<file path="config.mk">
export PLATFORM = ihp-sg13g2
export DESIGN_NAME = mealy_1101_flat
export DESIGN_NICKNAME = d
export VERILOG_FILES = /design/src/rtl/mealy_1101_if.sv /design/src/rtl/mealy_1101.sv /design/src/flat_wrapper.sv
export SDC_FILE = /design/constraint.sdc
export NUM_CORES = 1
export LEC_CHECK = 0
export BUFFER_PORTS_ARGS = -buffer_cell sg13g2_buf_2
export CAP_MARGIN = 10
export CORE_AREA = 30 30 93 96
export CTS_BUF_LIST = sg13g2_buf_4
export DETAILED_ROUTE_END_ITERATION = 7
export DIE_AREA = 0 0 123 126
export PLACE_DENSITY = 0.3
export SLEW_MARGIN = 20
export SYNTH_ARGS = -nofsm -noshare
export SYNTH_HDL_FRONTEND = slang
export SYNTH_SLANG_ARGS = --single-unit
</file>
<file path="constraint.sdc">
create_clock -name clk -period 0.8 [get_ports clk]
set_input_delay 0.12 -clock clk [delete_from_list [all_inputs] [get_ports clk]]
set_output_delay 0.12 -clock clk [all_outputs]
set_load 0.1 [all_outputs]
</file>
<file path="src/rtl/mealy_1101_if.sv">
// rtl/mealy_1101_if.sv - serial bit in / match flag out bundle for the sequence detector
interface mealy_1101_if;
    logic x;
    logic z;

    // Stream source drives bits and observes the match flag.
    modport master (output x, input z);

    // Detector consumes bits and produces the match flag.
    modport slave (input x, output z);
endinterface

</file>
<file path="src/rtl/mealy_1101.sv">
// rtl/mealy_1101.sv - overlapping serial pattern detector, Mealy FSM with KMP next-state table
module mealy_1101 #(
    parameter int                 PAT_LEN = 4,
    parameter logic [PAT_LEN-1:0] PATTERN = 4'b1101
) (
    input  logic         clk,
    input  logic         rst,
    mealy_1101_if.slave  bus
);

    // State holds the length of the longest pattern prefix that ends the consumed stream.
    localparam int SW        = (PAT_LEN <= 2) ? 1 : $clog2(PAT_LEN);
    localparam int NUM_CODES = 2 ** SW;
    localparam int TBL_W     = 2 * NUM_CODES * SW;

    typedef logic [SW-1:0] state_t;

    localparam state_t LAST_STATE = state_t'(PAT_LEN - 1);
    localparam logic   LAST_BIT   = PATTERN[0];

    // Pattern bit i counted from the oldest bit (i = 0 is the MSB of PATTERN).
    function automatic logic pat_bit(input int i);
        logic [15:0] shifted;
        shifted = 16'(PATTERN) >> (PAT_LEN - 1 - i);
        return shifted[0];
    endfunction

    // Bit i of the candidate stream: matched prefix of length s followed by the new bit.
    function automatic logic seq_bit(input int s, input logic b, input int i);
        return (i < s) ? pat_bit(i) : b;
    endfunction

    // Next state for every (state, bit) pair: the longest proper prefix that is a suffix
    // of prefix(s) followed by b. A full match therefore lands on the longest border,
    // which gives overlap for free. Codes above PAT_LEN-1 keep a zero entry so an
    // illegal state falls back to state 0 on the next edge.
    function automatic logic [TBL_W-1:0] build_table();
        logic [TBL_W-1:0] tbl;
        logic             ok;
        int               best;
        tbl = '0;
        for (int s = 0; s < PAT_LEN; s++) begin
            for (int b = 0; b < 2; b++) begin
                best = 0;
                for (int k = 1; (k < PAT_LEN) && (k <= s + 1); k++) begin
                    ok = 1'b1;
                    for (int j = 0; j < k; j++) begin
                        if (seq_bit(s, b[0], s + 1 - k + j) != pat_bit(j)) begin
                            ok = 1'b0;
                        end
                    end
                    if (ok) begin
                        best = k;
                    end
                end
                tbl = tbl | (TBL_W'(best) << ((2 * s + b) * SW));
            end
        end
        return tbl;
    endfunction

    localparam logic [TBL_W-1:0] NEXT_TBL = build_table();

    state_t state_q;
    state_t state_d;

    // Look up the next state for the current state and input bit.
    always_comb begin
        state_d = '0;
        state_d = state_t'(NEXT_TBL >> (int'({state_q, bus.x}) * SW));
    end

    // State register; reset clears all match history at once.
    always_ff @(posedge clk or posedge rst) begin
        if (rst) begin
            state_q <= '0;
        end else begin
            state_q <= state_d;
        end
    end

    // Match flag follows x combinationally while the last prefix state is held.
    assign bus.z = ~rst & (state_q == LAST_STATE) & (bus.x == LAST_BIT);

endmodule

</file>
<file path="src/flat_wrapper.sv">
// flat-port wrapper written by rule: the top's interface ports become plain ports
module mealy_1101_flat 
#(
    parameter int                 PAT_LEN = 4,
    parameter logic [PAT_LEN-1:0] PATTERN = 4'b1101
)
  (clk, rst, bus_x, bus_z);
  mealy_1101_if bus_i ();
  input  logic clk;
  input  logic rst;
  input wire logic [$bits(bus_i.x)-1:0] bus_x;
  output wire logic [$bits(bus_i.z)-1:0] bus_z;
  assign bus_i.x = bus_x;
  assign bus_z = bus_i.z;
  mealy_1101 #(.PAT_LEN(PAT_LEN), .PATTERN(PATTERN)) u_core (.clk(clk), .rst(rst), .bus(bus_i));
endmodule
</file>
# Yosys cells after proc, flatten, opt, wreduce, memory -nomap -nowiden
# Cells that the tools add are included.
dict set report word_totals {
  latchBits 0
  output_inout_bits 1
  mem_bits_ro 0
  regBits 2
  n_memories 0
  elab_cells 6
  ram_bits 0
}
dict set report classes {
  bitwise_logic 3
  n_addsub 0
  n_mux 0
  multipliers 0
  n_lt_le_gt_ge 0
  n_reduce_logical 0
  n_eq_ne 1
  shift 1
  n_div 0
}
# op count
set ops {}
lappend ops {{right shift 15 x 4 -> 2 bit, first input constant} 1}
lappend ops {{AND 1 bit} 2}
lappend ops {{== test 2 bit, second input constant} 1}
lappend ops {{inverter 1 bit} 1}

# Logic depth before layout (Yosys ltp)
# Gate-level depths: netlist (run 1).
dict set report depth {
  depth_word 3
  mapped_depth 2
  depth_no_buf 2
}

# Worst setup path after synthesis (run 1)
# Ideal clock, no wire load.
dict set report synth_timing {
  path_kind {register -> output}
  from {register u_core.state_q[0]}
  to {output port bus_z}
  stages_incl_launch_ff 3
  path_buffers 0
  arrival_time_ns 1.194
  slack_ns -0.514
  path_cell_list {dfrbpq_1 nand2_1 nor3_1}
}
dict set report synth_between {
  elab_chain_len 3
}
# item line
set synth_rtl {}
lappend synth_rtl {{from (decl)} mealy_1101.sv:64} ;# state_t state_q;
lappend synth_rtl {{from (signal assigned)} mealy_1101.sv:78} ;# state_q <= state_d;
lappend synth_rtl {{== test 2 bit} mealy_1101.sv:83} ;# assign bus.z = ~rst & (state_q == LAST_STATE) & (bus.x == LAST_BIT);
lappend synth_rtl {{AND 1 bit (2 in a row)} mealy_1101.sv:83}
lappend synth_rtl {{to (decl)} flat_wrapper.sv:12} ;# output wire logic [$bits(bus_i.z)-1:0] bus_z;
# Every way passes these cells.

# Final worst setup path (run 1)
# Ends and elaborated chain as after synthesis.

==> metrics.txt, run 1 <==
well tap count 0; worst-margin pin slew 94.6 ps; Die X 123 µm; worst-path fanout max 3; CP Launch Type flip-flop; Boundary Pins 4; fin util 7.29%; biggest regs u_core.state_q (2); core area 4010 µm²; global route overflow 0; post-route ant nets 0; sequential share of the synthesized area 52.9%; Worst Path Buf+Inv 1; multi-input logic area 87.1 µm²; critical path data required time 680 ps; DR vias 90; max-cap violations 0; syn nets 14; worst-path cell chain nand2_2 -> nor3_2 -> buf_8; routed len/inst 23.5 µm; Final Max Tran Viols 0; VDD IR max 9.03 mV; Root Driver buf_4; total power 0.537 mW; skew final 0.487 ps; f_max 1310 MHz; crit path DAT 640 ps; row cnt 17; routed wl Metal4 0 µm; number of synthesized register bits 2; first-pass GRT wire length 626 µm; nets@finish 23; Vert. Die Dim 126 µm; power per cell area 1840 nW/µm²; cell count after placement 14; Leak 233 nW; CP delay by family, top flip-flops; CTS Buf Count 3; Post-CTS Hold Buffers 0; Total Wirelength 423 µm; synth warn 1; Synth cell types 9; slowest stage cell, crit path dfrbpq_2; mapped cell area 185 µm²; P&R area growth vs syn 57.8%; Initial Utilization 4.62%; vias in the first global route 100; max-fanout violation count 0; vias per cell 5.00; RSZ-0062 raised after global routing true; port bufs 3; share of cells above drive strength 1 55.6%; gate count after technology mapping 11; DRC 0; critical path class reg -> out; DR iter-0 viols 0; DRT Metal2 WL 125 µm; TritonCTS clock tree done; clk sink count 2; diode count 0; placer's final routability congestion estimate 0.485; Worst path max stage delay 190 ps; max_slew headroom 96.2%; Die Area 15500 µm²; Initial DRT Pass Iterations 1; CTS max path bufs 2; endpoints failing setup 0; Seq. cell area 102 µm²; wire length on Metal3 298 µm; clock network latency to the later pin of the worst-skew pair 150 ps; Hold Crit Class in -> reg; clock-pin slew on the worst setup and hold paths 20 ps; PnR worst setup slack 37.0 ps; initial antenna violation count 0; final hold violations 0; period utilization 95.4%; max reg flops 2; Avg Cell Area, Syn 16.8 µm²; largest net degree at the start of global routing 6; GRT Total Usage 0.522%; status complete, no violations; post-route minimum period 763 ps; critical path endpoint category output pin; post-place setup slack 103 ps; Reg with most FFs u_core.state_q; H-tree levels 1; fin cells 18; Fillers 313
-- tightest hold or removal path, delay by kind of cell --
kind	cells	cell delay (ps)
AO/OA/AOI/OAI	1	50
buffers and inverters	1	70
AND/OR/NAND/NOR	1	40
-- path summary, 6_finish.rpt --
| check | from | end | slack [ps] | cells after the start |
|---|---|---|---|---|
| worst min-delay path | bus_x | u_core.state_q[1] | 170 | 3 |
| worst max register to register | u_core.state_q[0] | u_core.state_q[0] | 220 | 3 |
| worst min register to register | u_core.state_q[1] | u_core.state_q[1] | 310 | 1 |
| worst max-delay path | u_core.state_q[0] | bus_z | 40 | 3 |
| max in group asynchronous | rst | u_core.state_q[1] | 570 | 2 |
| min in group asynchronous | rst | u_core.state_q[0] | 210 | 2 |
-- area by class of cell --
cell class                 instances  area share, %
inverter                           2           3.73
clock buffer                       3           14.9
sequential                         2           34.8
timing repair buffer               4           16.8
multi-input combinational          7           29.8
-- layer usage --
metal   track usage [%]  up-vias  share of wire [%]
Metal1                -       50                  -
Metal2            0.657       40                 30
Metal3             1.33        0                 70
Metal4                0        0                  0
Metal5                0        -                  0
-- timing repair --
action | CTS | global route
endpoints found under the setup margin | 1 | 1
pin swaps | 0 | 1
setup buffers | 0 | 1
cloned | 0 | 0
gates resized for setup | 2 | 0
-- logic make-up (layout without fill, tap and decap cells) --
| group | count (synthesis) | in the layout | synth area share, % |
|---|---|---|---|
| AOI/OAI and AO/OA | 1 | 1 | 4.90 |
| xor gates and xnor gates | 1 | 1 | 7.84 |
| buffers and inverters | 2 | 9 | 5.88 |
| DFF | 2 | 2 | 52.9 |
| muxes | 1 | 1 | 9.80 |
| and+or+nand+nor | 4 | 4 | 18.6 |
-- metrics by stage --
| stage | instance area, µm² | setup TNS (ps) | hold slack [ps] |
|---|---|---|---|
| after floorplan | 200 | -69.1 | 233 |
| after global placement | 227 | 0 | 315 |
| after detailed placement | 227 | 0 | 308 |
| after CTS | 285 | 0 | 177 |
| after global routing | 292 | -7.08 | 190 |
| final | 292 | 0 | 171 |
-- cell usage in the layout (no fill, tap or decap), types with 2 or more instances in the layout --
master / netlist / layout
inv_1: 2 / 2
dfrbpq_2: 0 / 2
buf_2: 0 / 2
buf_4: 0 / 3
-- power by group --
part	switching (mW)	internal, mW	total, mW
Sequential	0.0284	0.209	0.238
Clock	0.0385	0.136	0.174
Combinational	0.0534	0.0722	0.126
Total	0.120	0.417	0.537
-- cell usage after synthesis, drive strengths merged --
cell type	instances	area (µm²)
nor3	1	9.07
inv	2	10.9
mux2	1	18.1
xnor2	1	14.5
nor2b	1	9.07
nand2	1	7.26
dfrbpq	2	98.0
nand2b	1	9.07
o21ai	1	9.07
Power figures use the tool's default switching activity.
==> run 2: changes to the inputs <==
Clock period 0.8 ns to 0.85 ns, I/O delays scaled along.
==> run 2 against run 1 <==
  * Combinational power is 17% lower
  * Worst setup slack gained 33 ps
  * Clock skew is essentially flat
  * First-iteration DRC count unchanged
  * Sequential share of layout area up 0.89 points
  * Clock power decreased by 6%
  * Sequential power down 5%
  * Power decreased by 8.1%
  * Largest cell class unchanged
  * Critical path depth unchanged
  * Global-route usage hardly changed
==> metrics.txt, run 2 (synthesized netlist as in run 1, its figures left out) <==
routed wl Metal4 0 µm (unchanged); power per cell area 1730 nW/µm² (-5.8%); placer's final routability congestion estimate 0.486 (+0.14%); Total Wirelength 381 µm (-9.9%); Hold Crit Class in -> reg; VDD IR max 2.48 mV (-73%); clock network latency to the later pin of the worst-skew pair 150 ps (about the same); Setup TNS 0 ps (unchanged); Vert. Die Dim 126 µm (unchanged); final hold violations 0 (unchanged); DRC 0 (unchanged); crit path DAT 650 ps (about the same); nets@finish 22 (-4.3%); worst-path cell chain nand2_2 -> nor3_2 -> buf_8; P&R area growth vs syn 53.9%; Boundary Pins 4 (unchanged); CTS Buf Count 3 (unchanged); critical path class reg -> out; Initial DRT Pass Iterations 1 (unchanged); Post-CTS Hold Buffers 0 (unchanged); most frequent cells in the layout buf_4, inv_1, buf_2, dfrbpq_2; vias in the first global route 95 (-5.0%); routed len/inst 22.4 µm (-4.6%); Post-CTS Setup Bufs 0 (unchanged); endpoints failing setup 0 (unchanged); TritonCTS clock tree done; CP Launch Type flip-flop; post-place setup slack 140 ps (+37.1 ps); fin area 285 µm² (-2.5%); skew final 0.780 ps (+0.293 ps); placed cell areas 227 µm² (unchanged); vias per cell 4.71 (-5.9%); post-cts resize count 1 (-1); critical path endpoint category output pin; R2R depth 2 (-1); PnR worst setup slack 70.1 ps (+33.0 ps); post-route ant nets 0 (unchanged); Final Max Tran Viols 0 (unchanged); share of cells above drive strength 1 58.8% (+3.3 points); f_max 1280 MHz; core area 4010 µm² (unchanged); critical path data required time 720 ps (+40 ps); GRT Total Usage 0.477% (-0.045 points); Fillers 314 (+0.32%); Root Driver buf_4; worst-margin pin slew 93.2 ps (-1.34 ps); period utilization 91.8%; row cnt 17 (unchanged); initial antenna violation count 0 (unchanged); DR iter-0 viols 0 (unchanged); largest net degree at the start of global routing 6 (unchanged); slowest stage cell, crit path dfrbpq_2; most common cell after layout, fill and taps aside buf_4; worst hold slack 182 ps (+10.4 ps); max_slew headroom 96.3% (about the same); Die Area 15500 µm² (unchanged); Reg with most FFs u_core.state_q; wire length on Metal3 260 µm (-13%); Leak 233 nW (+0.12%); well tap count 0 (unchanged); H-tree levels 1 (unchanged); diode count 0 (unchanged); Die X 123 µm (unchanged); status complete, no violations; DRT Metal2 WL 120 µm (-4.0%); global route overflow 0 (unchanged); CTS max path bufs 2 (unchanged); hold path cells 3 (unchanged); post-route minimum period 780 ps; worst-path fanout max 4 (+1); Worst path max stage delay 200 ps (about the same); max reg flops 2 (unchanged); biggest regs u_core.state_q (2); R2R setup slack 330 ps (+110 ps); DR vias 80 (-11%); clk sink count 2 (unchanged); Initial Utilization 4.62% (unchanged); first-pass GRT wire length 604 µm (-3.5%); max-cap violations 0 (unchanged); RSZ-0062 raised after global routing false; port bufs 3 (unchanged); clock-pin slew on the worst setup and hold paths 20 ps (about the same); max-fanout violation count 0 (unchanged)
run 2: cell count changes in the layout (fill, tap and decap cells not counted):
cell | before | now
buf_1 | 1 | 0
run 2: area by class of cell:
cell class	count	area [µm²]	share of cell area [%]
repair buffers	3	41.7	14.6
inverters	2	10.9	3.82
flip-flops and latches	2	102	35.7
clock buffers	3	43.5	15.3
multi-input cells	7	87.1	30.6
run 2: per-stage QoR:
stage	total power, mW	util, %	instances
after detailed placement	0.330	5.66	14
after global placement	0.332	5.66	14
after CTS	0.498	6.88	17
final	0.494	7.10	17
after global routing	0.525	7.10	17
after floorplan	0.309	-	11
run 2: critical path: cells and delay by family (launching register included):
kind | cells | cell delay, ps
AND/OR/NAND/NOR | 2 | 170
buffers and inverters | 1 | 130
flip-flops | 1 | 200
run 2: final timing paths:
path / start / endpoint
max in group asynchronous: rst / u_core.state_q[1]
max reg2reg: u_core.state_q[1] / u_core.state_q[0]
min reg2reg: u_core.state_q[1] / u_core.state_q[1]
max: u_core.state_q[0] / bus_z
min: bus_x / u_core.state_q[1]
min in group asynchronous: rst / u_core.state_q[0]
run 2: power breakdown:
| group | internal, mW | switching [mW] |
|---|---|---|
| sequential | 0.197 | 0.0304 |
| combinational | 0.0620 | 0.0420 |
| clock | 0.128 | 0.0348 |
run 2: layer usage:
layer   GRT usage (%)  part of all wire [%]
Metal2          0.777                    31
Metal3           1.08                    68
Metal4              0                     0
Metal5              0                     0
